File: src/rtl/transmisor_hamming.sv
// SECDED link transmitter: encodes a nibble into an extended Hamming(7,4)
// codeword and sends it as a start/8 data/stop serial frame, LSB first.
`timescale 1ns/1ps
module transmisor_hamming #(
    parameter int CICLOS_POR_BIT = 4
) (
    input  logic       reloj,
    input  logic       reset,
    input  logic [3:0] dato,
    input  logic       valido,
    input  logic [7:0] mascara_error,
    output logic       listo,
    output logic       ocupado,
    output logic       tx,
    output logic [7:0] palabra_codificada,
    output logic       fin
);

    typedef enum logic [1:0] {
        REPOSO,
        INICIO,
        DATOS,
        PARADA
    } estado_t;

    localparam logic [7:0] ULTIMO = 8'(CICLOS_POR_BIT - 1);

    estado_t    estado, estado_n;
    logic [7:0] cnt, cnt_n;
    logic [2:0] bit_cnt, bit_n;
    logic [7:0] sh, sh_n;
    logic [7:0] palabra_n;
    logic [7:0] codigo;
    logic       tx_n, fin_n, ultimo;

    always_comb begin
        codigo    = 8'h00;
        codigo[3] = dato[0];
        codigo[5] = dato[1];
        codigo[6] = dato[2];
        codigo[7] = dato[3];
        codigo[1] = dato[0] ^ dato[1] ^ dato[3];
        codigo[2] = dato[0] ^ dato[2] ^ dato[3];
        codigo[4] = dato[1] ^ dato[2] ^ dato[3];
        codigo[0] = ^codigo[7:1];
    end

    assign ultimo = (cnt == ULTIMO);

    always_comb begin
        estado_n  = estado;
        cnt_n     = cnt;
        bit_n     = bit_cnt;
        sh_n      = sh;
        tx_n      = tx;
        fin_n     = 1'b0;
        palabra_n = palabra_codificada;
        unique case (estado)
            REPOSO: begin
                tx_n = 1'b1;
                if (valido) begin
                    palabra_n = codigo;
                    sh_n      = codigo ^ mascara_error;
                    cnt_n     = 8'd0;
                    bit_n     = 3'd0;
                    tx_n      = 1'b0;
                    estado_n  = INICIO;
                end
            end
            INICIO: begin
                if (ultimo) begin
                    cnt_n    = 8'd0;
                    tx_n     = sh[0];
                    estado_n = DATOS;
                end else begin
                    cnt_n = cnt + 8'd1;
                end
            end
            DATOS: begin
                if (ultimo) begin
                    cnt_n = 8'd0;
                    bit_n = bit_cnt + 3'd1;
                    sh_n  = {1'b0, sh[7:1]};
                    // Bit counter wrapping past 7 closes the data field
                    if (bit_cnt == 3'd7) begin
                        tx_n     = 1'b1;
                        estado_n = PARADA;
                    end else begin
                        tx_n = sh[1];
                    end
                end else begin
                    cnt_n = cnt + 8'd1;
                end
            end
            PARADA: begin
                if (ultimo) begin
                    cnt_n    = 8'd0;
                    fin_n    = 1'b1;
                    estado_n = REPOSO;
                end else begin
                    cnt_n = cnt + 8'd1;
                end
            end
            default: estado_n = REPOSO;
        endcase
    end

    always_ff @(posedge reloj or posedge reset) begin
        if (reset) begin
            estado             <= REPOSO;
            cnt                <= 8'd0;
            bit_cnt            <= 3'd0;
            sh                 <= 8'h00;
            tx                 <= 1'b1;
            fin                <= 1'b0;
            palabra_codificada <= 8'h00;
            listo              <= 1'b1;
            ocupado            <= 1'b0;
        end else begin
            estado             <= estado_n;
            cnt                <= cnt_n;
            bit_cnt            <= bit_n;
            sh                 <= sh_n;
            tx                 <= tx_n;
            fin                <= fin_n;
            palabra_codificada <= palabra_n;
            listo              <= (estado_n == REPOSO);
            ocupado            <= (estado_n != REPOSO);
        end
    end

endmodule
File: config.mk
export PLATFORM = asap7
export DESIGN_NAME = transmisor_hamming
export DESIGN_NICKNAME = d
export VERILOG_FILES = /design/src/rtl/transmisor_hamming.sv
export SDC_FILE = /design/constraint.sdc
export NUM_CORES = 1
export LEC_CHECK = 0
export BUFFER_PORTS_ARGS = -buffer_cell BUFx4_ASAP7_75t_R
export CAP_MARGIN = 30
export CORE_ASPECT_RATIO = 1.1
export CORE_MARGIN = 3
export CORE_UTILIZATION = 58
export CORNER = TC
export CTS_CLUSTER_DIAMETER = 15
export DETAILED_ROUTE_END_ITERATION = 10
export PLACE_DENSITY = 0.86
export SYNTH_ARGS = -nofsm -noshare
export SYNTH_HDL_FRONTEND = slang
export SYNTH_SLANG_ARGS = --single-unit
File: constraint.sdc
# times in ps, capacitances in fF
create_clock -name reloj -period 320 [get_ports reloj]
set_clock_uncertainty 5 [all_clocks]
set_input_delay 32 -clock reloj [delete_from_list [all_inputs] [get_ports reloj]]
set_output_delay 32 -clock reloj [all_outputs]
set_load 3 [all_outputs]
Word-level counts from Yosys, hierarchy flattened. Cells that the tools add are included.

Word-level logic and storage cells: 58. Output and inout port bits: 12. Register bits after elaboration: 33.

Reduce and logical (&&, ||, !) cells: 10. Mux-type cells: 22. Bitwise operators: 7. Equality and inequality tests: 8. $add $sub $neg: 2.

Operators with widths (count): 8-bit 2-to-1 mux (4); 8-bit case mux with 2 select lines (2); 2-bit 2-to-1 mux (5); 8-bit by 1-bit adder with 8-bit output, second input constant (1); 8-bit by 2-bit equality test with 1-bit output, second input constant (1); 2-bit case mux with 4 select lines (1); 8-bit bitwise XOR (1); 7-bit parity (1); 1-bit 2-to-1 mux (6); 3-bit 2-to-1 mux (2); 2-bit inequality test, second input constant (3); 3-bit case mux with 2 select lines (1); 3-bit AND reduction (2); 1-bit bitwise XOR (6); 2-bit equality test, second input constant (2); 2-bit logical NOT (2); 2-bit nonzero test (2); 3-bit by 1-bit adder with 3-bit output, second input constant (1); 3-bit equality test, second input constant (1); 1-bit case mux with 3 select lines (1); 3-bit nonzero test (1); 3-bit OR reduction (1); 2-bit by 1-bit equality test with 1-bit output, second input constant (1); 2-bit AND reduction (1).

Logic depth before layout (Yosys ltp). Gate-level depths: netlist of the first run.

Word-level depth: 6. Gate-level depth with buffers: 6. Depth with buffers taken out: 4.

Least setup slack after synthesis of the first run. OpenSTA, ideal clock, no wires.

Path type: reg-to-reg. Start: register cnt[2]. End: register sh[1]. Arrival: 240.6 ps. Path buffers: 1. Stages on the path, launching flop included: 6. Clock period less this slack: 254.2 ps. Data required time: 306.4 ps. Path slack: 65.8 ps. Path through: DFFASRHQNx1 AND4x2 AND5x2 BUFx6f NOR3x1 AO221x2.

Cells in the longest elaborated chain, start to end: 3.

RTL lines: start: declaration (RTL line 29) `logic [7:0] cnt, cnt_n;`; start signal: assignment (RTL line 121) `cnt <= cnt_n;`; 8-bit by 2-bit equality test with 1-bit output (RTL line 48) `assign ultimo = (cnt == ULTIMO);`; 2-bit inequality test (no source line); 3-bit AND reduction (no source line); end signal: assignment (RTL line 123) `sh <= sh_n;`; end: declaration (RTL line 31) `logic [7:0] sh, sh_n;`.

Every way passes these cells. A chain may end at the register's enable or synchronous reset.

Worst setup path after layout of the first run.
Start: register estado[1]. End: register sh[5].

Cells in the longest elaborated chain, start to end: 3. Elaborated cells on any way between the ends: 7.

RTL lines: start: declaration (RTL line 28) `estado_t estado, estado_n;`; start signal: assignment (RTL line 120) `estado <= estado_n;`; 2-bit equality test / 2-bit logical NOT (equally long branches) (RTL line 58) `unique case (estado)`; 2-bit inequality test (no source line) / 2-bit nonzero test (equally long branches); 3-bit AND reduction (no source line).

Parallel ways exist; a longest one is shown, timed or not.

==> results.sh, run 1 <==
export IMPL_htree_levels=2
export IMPL_fin_crit_ps=284
export IMPL_synth_most_common_cell="DFFASRHQNx1"
export IMPL_cts_sinks=33
export IMPL_cp_arrival_ps=313
export IMPL_syn_area_um2=27.7
export IMPL_clock_power_share_pct=10.9
export IMPL_yosysWarnings=1
export IMPL_drt_pass1_iterations=4
export IMPL_p_switching_mw=0.240
export IMPL_drtAntennaViolNets=0
export IMPL_rows=25
export IMPL_reg2reg_depth=4
export IMPL_async_flop_share_pct=100
export IMPL_yosys_area_top_type="DFFASRHQNx1"
export IMPL_pre_cts_slack_ps=38.9
export IMPL_crit_path_end_kind="register"
export IMPL_clock_latency_ps=52
export IMPL_finalNetCount=266
export IMPL_port_buffers=26
export IMPL_cts_root_buf="BUFx2"
export IMPL_clk_pin_slew_ps=29
export IMPL_vias=1858
export IMPL_io_pins=27
export IMPL_timing_hold_ws_ps=4.58
export IMPL_hold_violations=0
export IMPL_p_sw_share_pct=38.5
export IMPL_ys_types=38
export IMPL_ys_seq_area_share_pct=45.2
export IMPL_grt_overflow_total=0
export IMPL_ys_seq_elements=33
export IMPL_finalMaxSlewViolations=0
export IMPL_die_w_um=12.6
export IMPL_cts_buffers=5
export IMPL_cap_viol_max_count=0
export IMPL_n_fill_cell=244
export IMPL_detail_route_wl_per_cell_um=1.76
export IMPL_fin_setup_tns_ps=0
export IMPL_grt_max_degree=15
export IMPL_synth_cells=188
export IMPL_drtIter0Drc=56
export IMPL_grt_pass1_wl_um=863
export IMPL_layout_setup_ws_ps=35.7
export IMPL_rsz0062_at_grt="no"
export IMPL_dieHeight_um=13.2
export IMPL_syn_area_per_cell_um2=0.147
export IMPL_gr_usage_all_layers_pct=3.95
export IMPL_cts_repair_resize_count=0
export IMPL_drive_above_1_share_pct=34.3
export IMPL_diodes=0
export IMPL_drc=0
export IMPL_crit_fanout=13
export IMPL_cp_data_required_time_ps=348
export IMPL_intPower_mw=0.383
export IMPL_comb_power_share_pct=51.7
export IMPL_postCtsHoldBufs=0
export IMPL_gp_congestion=0.496
export IMPL_synth_top_cell_area_share_pct=45.2
export IMPL_grt_pass1_vias=1756
export IMPL_wirelength_um=530
export IMPL_startpoint_type="register"
export IMPL_clockBufferDepth=2
export IMPL_vias_per_cell=6.17
export IMPL_slew_headroom_pct=61.6
export IMPL_critPathLaunch="estado[1]$_DFF_PP0_"
export IMPL_endpoint="sh[5]$_DFFE_PP0P_"
export IMPL_r2r_start="estado[1]$_DFF_PP0_"
export IMPL_setup_viol=0
export IMPL_crit_type="register to register"
export IMPL_synthTopCellsByArea="DFFASRHQNx1, XNOR2x2, AO21x1"
export IMPL_synthFlopType="DFFASRHQNx1"
export IMPL_hpwl_um=418
export IMPL_fmax_mhz=3520
export IMPL_status="complete, no violations"
export IMPL_start_util_pct=62.7
export IMPL_fin_crit_sh_pct=88.8
export IMPL_power_density_nw_per_um2=18600
export IMPL_worstReg2RegEnd="sh[5]$_DFFE_PP0P_"
export IMPL_fp_coreArea_um2=44.1
export IMPL_p_leak_nw=22.3
export IMPL_ir_worst_vdd_mv=3.55
export IMPL_hold_path_class="input pin to asynchronous set/reset pin"
export IMPL_power_frac_seq_pct=37.4
export IMPL_die_area_um2=167
export IMPL_worst_r2r_setup_slack_ps=36
export IMPL_cts_setup_buffers=0
export IMPL_tritoncts="built"
export IMPL_worst_slew_pin_slew_ps=123
export IMPL_area_growth_pct=21.1
export IMPL_synthTopCellsByCount="DFFASRHQNx1, INVx1, AO21x1"
export IMPL_total_power_mw=0.623
## worst min path at each step
stage / cells after the start / slack (ps) / to
6_report: 2 / 5 / cnt[3]$_DFFE_PP0P_
5_1_grt: 2 / 4 / cnt[3]$_DFFE_PP0P_
4_1_cts: 2 / 6 / cnt[3]$_DFFE_PP0P_
3_5_place_dp: 1 / 51 / sh[7]$_DFFE_PP0P_
3_3_place_gp: 1 / 51 / sh[7]$_DFFE_PP0P_
2_1_floorplan: 1 / 38 / palabra_codificada[3]$_DFFE_PP0P_
## power groups by stage
stage | logic (mW) | clock network, mW | registers, mW
finish | 0.322 | 0.0680 | 0.233
detailed placement | 0.322 | 0 | 0.236
global route | 0.338 | 0.0733 | 0.236
floorplan | 0.266 | 0 | 0.229
CTS | 0.324 | 0.0684 | 0.233
global placement | 0.318 | 0 | 0.235
## metrics by stage
stage	cell area (µm²)	utilization [%]	cells
2_1_floorplan	29.1	-	220
3_3_place_gp	32.9	74.6	294
3_5_place_dp	32.9	74.6	294
4_1_cts	33.5	76.0	301
5_1_grt	33.5	76.0	301
6_report	33.5	76.0	301
## registers in the layout (all words and copies together) (netlist names)
register / count
cnt: 8
palabra_codificada: 8
sh: 8
bit_cnt: 3
estado: 2
fin: 1
listo: 1
ocupado: 1
tx: 1
## layout by cell type, fill, tap and decap left out, types with 2 or more instances in the layout
cell type	n
OR5x1	2
OA21x2	8
BUFx2	6
TIEHIx1	33
AO221x2	2
BUFx4	26
INVx1	29
NOR3x1	2
NOR2x1	12
OAI22x1	3
AND3x1	9
BUFx3	6
DFFASRHQNx1	33
XOR2x2	4
OAI21x1	6
XNOR2x2	11
AO21x1	16
AO221x1	2
AND2x2	4
OA211x2	3
NAND2x1	4
OR2x2	7
OR3x1	8
## worst max-delay path, stage by stage (launching register included)
cell	delay, ps
DFFASRHQNx1	92
INVx2	36
AND5x2	65
NOR2x1	42
OAI21x1	23
## layer usage
layer / track usage, % / share of wire [%] / wire length [µm] / up-vias
M7: 0 / 0 / 0 / -
M4: 2.52 / 13 / 70 / 29
M2: 7.38 / 33 / 176 / 1010
M5: 2.12 / 6.6 / 35 / 0
M6: 0 / 0 / 0 / 0
M3: 7.43 / 47 / 247 / 102
M1: - / - / - / 717
## layout make-up
class                      instances  area [µm²]  share of cell area (%)
timing repair buffer              32        3.18                    9.48
sequential                        33        12.5                    37.3
multi-input combinational        116        13.0                    38.8
tie                               33        1.44                    4.31
clock buffer                       7       0.612                    1.83
tap                               50        1.46                    4.35
inverter                          30        1.33                    3.96
## kinds of logic after synthesis
| kind of cell | Yosys count | synth area share (%) |
|---|---|---|
| simple gates | 56 | 20.1 |
| compound gates | 44 | 17.7 |
| buf+inv | 38 | 7.69 |
| flops | 33 | 45.2 |
| xor+xnor | 15 | 8.69 |
| fa+ha+maj | 1 | 0.474 |
| other cells | 1 | 0.158 |
(Power assumes the default switching activity.)
==> inputs of run 2 (changes only) <==
--- a/config.mk
+++ b/config.mk
@@ -9,11 +9,11 @@
 export CAP_MARGIN = 30
 export CORE_ASPECT_RATIO = 1.1
 export CORE_MARGIN = 3
-export CORE_UTILIZATION = 58
+export CORE_UTILIZATION = 61
 export CORNER = TC
 export CTS_CLUSTER_DIAMETER = 15
 export DETAILED_ROUTE_END_ITERATION = 10
-export PLACE_DENSITY = 0.86
+export PLACE_DENSITY = 0.9
 export SYNTH_ARGS = -nofsm -noshare
 export SYNTH_HDL_FRONTEND = slang
 export SYNTH_SLANG_ARGS = --single-unit
==> constraint.sdc (replaced) <==
# times in ps, capacitances in fF
create_clock -name reloj -period 330 [get_ports reloj]
set_clock_uncertainty 5 [all_clocks]
set_input_delay 33 -clock reloj [delete_from_list [all_inputs] [get_ports reloj]]
set_output_delay 33 -clock reloj [all_outputs]
set_load 3 [all_outputs]
==> results.sh, run 2 (synthesis gave the netlist of run 1 again) <==
export IMPL_reg_top3="cnt x8, palabra_codificada x8, sh x8"
export IMPL_crit_type="register to register"
export IMPL_fp_coreArea_um2=43.0
export IMPL_cts_root_buf="BUFx2"
export IMPL_rows=25
export IMPL_reg2reg_depth=4
export IMPL_drtIter0Drc=64
export IMPL_cp_arrival_ps=316
export IMPL_layout_common_cells="DFFASRHQNx1, TIEHIx1, INVx1"
export IMPL_cp_data_required_time_ps=359
export IMPL_start_util_pct=64.3
export IMPL_crit_path_end_kind="register"
export IMPL_detail_route_wl_per_cell_um=1.67
export IMPL_grt_overflow_total=0
export IMPL_grt_use_m3_pct=7.41
export IMPL_fin_crit_ps=287
export IMPL_dieHeight_um=13.1
export IMPL_multiInputGateArea_um2=13.0
export IMPL_r2r_start="cnt[2]$_DFFE_PP0P_"
export IMPL_status="complete, no violations"
export IMPL_die_w_um=12.4
export IMPL_p_leak_nw=22.3
export IMPL_cp_slowest_stage_delay_ps=83
export IMPL_crit_fanout=13
export IMPL_clk_pin_slew_ps=34
export IMPL_grt_max_degree=24
export IMPL_worstReg2RegEnd="sh[3]$_DFFE_PP0P_"
export IMPL_cts_sinks=33
export IMPL_ir_worst_vdd_mv=3.40
export IMPL_drive_above_1_share_pct=34.3
export IMPL_port_buffers=26
export IMPL_fin_setup_tns_ps=0
export IMPL_gp_congestion=0.513
export IMPL_diodes=0
export IMPL_tritoncts="built"
export IMPL_hp_start="dato[1]"
export IMPL_total_power_mw=0.602
export IMPL_grtUsagem2_pct=7.62
export IMPL_clock_latency_ps=53
export IMPL_finalMaxSlewViolations=0
export IMPL_clockBufferDepth=2
export IMPL_crit_chain="AND4x2 > AND5x2 > NOR2x1 > OAI21x1"
export IMPL_vias=1843
export IMPL_finalNetCount=265
export IMPL_holdPathEnd="palabra_codificada[5]$_DFFE_PP0P_"
export IMPL_hold_violations=0
export IMPL_grt_pass1_vias=1705
export IMPL_grt_pass1_wl_um=818
export IMPL_io_pins=27
export IMPL_drtAntennaViolNets=0
export IMPL_setup_viol=0
export IMPL_die_area_um2=162
export IMPL_wirelength_um=503
export IMPL_cpMaxStageDelayCell="DFFASRHQNx1"
export IMPL_cts_setup_buffers=0
export IMPL_gr_usage_all_layers_pct=4.01
export IMPL_grt_use_m4_pct=3.73
export IMPL_fmax_mhz=3490
export IMPL_cap_viol_max_count=0
export IMPL_worst_r2r_setup_slack_ps=43
export IMPL_fin_crit_sh_pct=86.8
export IMPL_drt_pass1_iterations=4
export IMPL_hold_path_class="input pin to register"
export IMPL_slew_headroom_pct=68.8
export IMPL_rsz0062_at_grt="no"
export IMPL_hpwl_um=400
export IMPL_vias_per_cell=6.12
export IMPL_startpoint_type="register"
export IMPL_busiest_layer="M2"
export IMPL_seqCellArea_um2=12.5
export IMPL_drc=0
export IMPL_htree_levels=2
export IMPL_hold_depth=2
export IMPL_cts_buffers=5
export IMPL_area_growth_pct=21.1
export IMPL_worst_slew_pin_slew_ps=99.9
export IMPL_n_fill_cell=190
export IMPL_power_density_nw_per_um2=18000
run 2: cell count changes in the layout (fill, tap and decap cells not counted):
cell / delta
BUFx3: -2
INVx3: +1
INVx4: +1
run 2: per-stage QoR:
step                setup WS [ps]  util, %  area, µm²  hold WS (ps)  instances
global route                 37.7     77.9       33.5         0.599        301
CTS                          46.0     77.9       33.5          3.96        301
detailed placement           47.0     76.1       32.7          52.2        292
floorplan                    75.8        -       29.1          38.7        220
global placement             48.5     76.1       32.7          52.6        292
finish                       43.5     77.9       33.5          3.95        301
run 2: worst max path at each step:
stage	start	to	slack, ps
6_report	cnt[2]$_DFFE_PP0P_	sh[3]$_DFFE_PP0P_	43
5_1_grt	estado[1]$_DFF_PP0_	sh[5]$_DFFE_PP0P_	38
4_1_cts	cnt[2]$_DFFE_PP0P_	sh[5]$_DFFE_PP0P_	46
3_5_place_dp	cnt[2]$_DFFE_PP0P_	sh[5]$_DFFE_PP0P_	47
3_3_place_gp	cnt[2]$_DFFE_PP0P_	sh[5]$_DFFE_PP0P_	49
2_1_floorplan	cnt[2]$_DFFE_PP0P_	sh[1]$_DFFE_PP0P_	76
run 2: metal layers:
| metal | wire length (µm) | share of wire [%] | vias to the layer above |
|---|---|---|---|
| M7 | 0 | 0 | - |
| M6 | 0 | 0 | 0 |
| M5 | 8 | 1.6 | 0 |
| M4 | 106 | 21 | 11 |
| M3 | 232 | 46 | 125 |
| M2 | 155 | 31 | 991 |
| M1 | - | - | 716 |
run 2: report_power, final:
part / internal (mW) / leakage (nW) / total (mW) / switching, mW
registers: 0.182 / 5.56 / 0.229 / 0.0469
logic: 0.159 / 16.0 / 0.303 / 0.144
clock network: 0.0282 / 0.759 / 0.0709 / 0.0427
total: 0.369 / 22.3 / 0.602 / 0.234
run 2: what timing repair did:
| action | CTS | global route |
|---|---|---|
| hold buffers | 1 | 0 |
| resized for setup | 0 | 0 |
| endpoints found under the hold margin | 3 | 0 |
run 2: area by class of cell:
type                    count  share of cell area (%)
repair buffers             31                    9.18
clock inverters             2                   0.479
multi-input cells         116                    38.8
flip-flops and latches     33                    37.3
inverters                  30                    3.96
tie cells                  33                    4.31
well taps                  50                    4.35
clock buffers               6                    1.61
run 2: worst max-delay path, delay by kind of cell (launching register included):
| kind | cells | cell delay (ps) |
|---|---|---|
| flip-flops | 1 | 83 |
| AND/OR/NAND/NOR | 3 | 155 |
| AO/OA/AOI/OAI | 1 | 22 |
==> inputs of run 3 (changes only) <==
--- a/config.mk
+++ b/config.mk
@@ -6,7 +6,6 @@
 export NUM_CORES = 1
 export LEC_CHECK = 0
 export BUFFER_PORTS_ARGS = -buffer_cell BUFx4_ASAP7_75t_R
-export CAP_MARGIN = 30
 export CORE_ASPECT_RATIO = 1.1
 export CORE_MARGIN = 3
 export CORE_UTILIZATION = 61
@@ -14,6 +13,8 @@
 export CTS_CLUSTER_DIAMETER = 15
 export DETAILED_ROUTE_END_ITERATION = 10
 export PLACE_DENSITY = 0.9
+export RECOVER_POWER = 50
+export REMOVE_ABC_BUFFERS = 1
 export SYNTH_ARGS = -nofsm -noshare
 export SYNTH_HDL_FRONTEND = slang
 export SYNTH_SLANG_ARGS = --single-unit
==> results.sh, run 3 (synthesis gave the netlist of run 1 again) <==
export IMPL_grt_pass1_wl_um=851
export IMPL_setup_viol=0
export IMPL_worst_path_buf_inv=0
export IMPL_grt_overflow_total=0
export IMPL_rows=25
export IMPL_drt_pass1_iterations=3
export IMPL_placed_cell_area_um2=32.7
export IMPL_total_power_mw=0.621
export IMPL_clockBufferDepth=2
export IMPL_gp_congestion=0.499
export IMPL_fmax_mhz=3490
export IMPL_worst_slew_pin_slew_ps=133
export IMPL_clock_latency_ps=51
export IMPL_finalNetCount=264
export IMPL_die_w_um=12.4
export IMPL_grt_max_degree=23
export IMPL_drtIter0Drc=49
export IMPL_pre_cts_slack_ps=47.3
export IMPL_wirelength_um=520
export IMPL_area_growth_pct=21.5
export IMPL_vias_per_cell=6.13
export IMPL_start_util_pct=64.3
export IMPL_layout_common_cells="DFFASRHQNx1, TIEHIx1, INVx1"
export IMPL_p_leak_nw=22.5
export IMPL_cts_setup_buffers=0
export IMPL_htree_levels=2
export IMPL_crit_chain="AND4x2 > AND5x2 > NOR2x1 > OAI21x1"
export IMPL_die_area_um2=162
export IMPL_critPathLaunch="cnt[2]$_DFFE_PP0P_"
export IMPL_layout_setup_ws_ps=43.3
export IMPL_fin_crit_sh_pct=86.9
export IMPL_port_buffers=26
export IMPL_io_pins=27
export IMPL_hpwl_um=420
export IMPL_cap_viol_max_count=0
export IMPL_drive_above_1_share_pct=34.0
export IMPL_finalMaxSlewViolations=0
export IMPL_startpoint_type="register"
export IMPL_r2r_start="cnt[2]$_DFFE_PP0P_"
export IMPL_hold_path_class="input pin to register"
export IMPL_detail_route_wl_per_cell_um=1.73
export IMPL_crit_path_end_kind="register"
export IMPL_clk_pin_slew_ps=31
export IMPL_slew_headroom_pct=58.6
export IMPL_grt_pass1_vias=1812
export IMPL_drtAntennaViolNets=0
export IMPL_rsz0062_at_grt="no"
export IMPL_final_area_um2=33.6
export IMPL_timing_hold_ws_ps=5.68
export IMPL_cts_root_buf="BUFx2"
export IMPL_fp_coreArea_um2=43.0
export IMPL_status="complete, no violations"
export IMPL_diodes=0
export IMPL_cts_sinks=33
export IMPL_dieHeight_um=13.1
export IMPL_hp_start="dato[2]"
export IMPL_crit_family="simple AND/OR/NAND/NOR gates"
export IMPL_cp_data_required_time_ps=357
export IMPL_crit_type="register to register"
export IMPL_fin_crit_ps=287
export IMPL_power_density_nw_per_um2=18500
export IMPL_worst_r2r_setup_slack_ps=43
export IMPL_cp_arrival_ps=314
export IMPL_postCtsHoldBufs=0
export IMPL_fin_setup_tns_ps=0
export IMPL_cp_slowest_stage_delay_ps=84
export IMPL_crit_fanout=13
export IMPL_cts_buffers=5
export IMPL_hold_violations=0
export IMPL_cpMaxStageDelayCell="DFFASRHQNx1"
export IMPL_cts_repair_resize_count=0
export IMPL_tritoncts="built"
export IMPL_drc=0
export IMPL_vias=1838
export IMPL_ir_worst_vdd_mv=3.53
export IMPL_reg_top3="cnt x8, palabra_codificada x8, sh x8"
export IMPL_gr_usage_all_layers_pct=4.12
-- run 3: changes by cell type in the layout (fill, tap and decap cells not counted) --
cell | previous run | this run
BUFx10 | 0 | 1
BUFx3 | 4 | 3
BUFx8 | 1 | 2
INVx3 | 1 | 0
INVx4 | 1 | 0
-- run 3: power by group --
group / leakage, nW / total [mW] / switching, mW / internal (mW)
registers: 5.56 / 0.230 / 0.0475 / 0.182
clock network: 1.13 / 0.0876 / 0.0394 / 0.0482
logic: 15.9 / 0.304 / 0.145 / 0.158
-- run 3: metrics by stage --
stage                     util (%)  instances
after floorplan                  -        212
after global placement        76.1        292
after detailed placement      76.1        292
after CTS                     78.2        300
after global routing          78.2        300
final                         78.2        300
-- run 3: area by class of cell --
cell class | count | area, µm²
multi-input cells | 116 | 13.0
tie cells | 33 | 1.44
inverters | 30 | 1.33
clock buffers | 8 | 0.919
well taps | 50 | 1.46
repair buffers | 30 | 2.99
flip-flops and latches | 33 | 12.5
fillers | 206 | 9.37
-- run 3: worst paths after layout --
path / cells after the start / to
min reg2reg: 1 / sh[7]$_DFFE_PP0P_
max: 4 / sh[5]$_DFFE_PP0P_
min: 2 / palabra_codificada[6]$_DFFE_PP0P_
max in group asynchronous: 3 / sh[4]$_DFFE_PP0P_
min in group asynchronous: 2 / cnt[2]$_DFFE_PP0P_
max reg2reg: 4 / sh[5]$_DFFE_PP0P_
-- run 3: metal layers --
layer  vias to the layer above  track usage, %  share of wire [%]  wire, µm
M6                           0               0                  0         0
M5                           0            1.27                2.5        13
M4                          13            2.99                 17        86
M2                         995            7.39                 31       160
M7                           -               0                  0         0
M3                         116            8.45                 50       259
M1                         714               -                  -         -
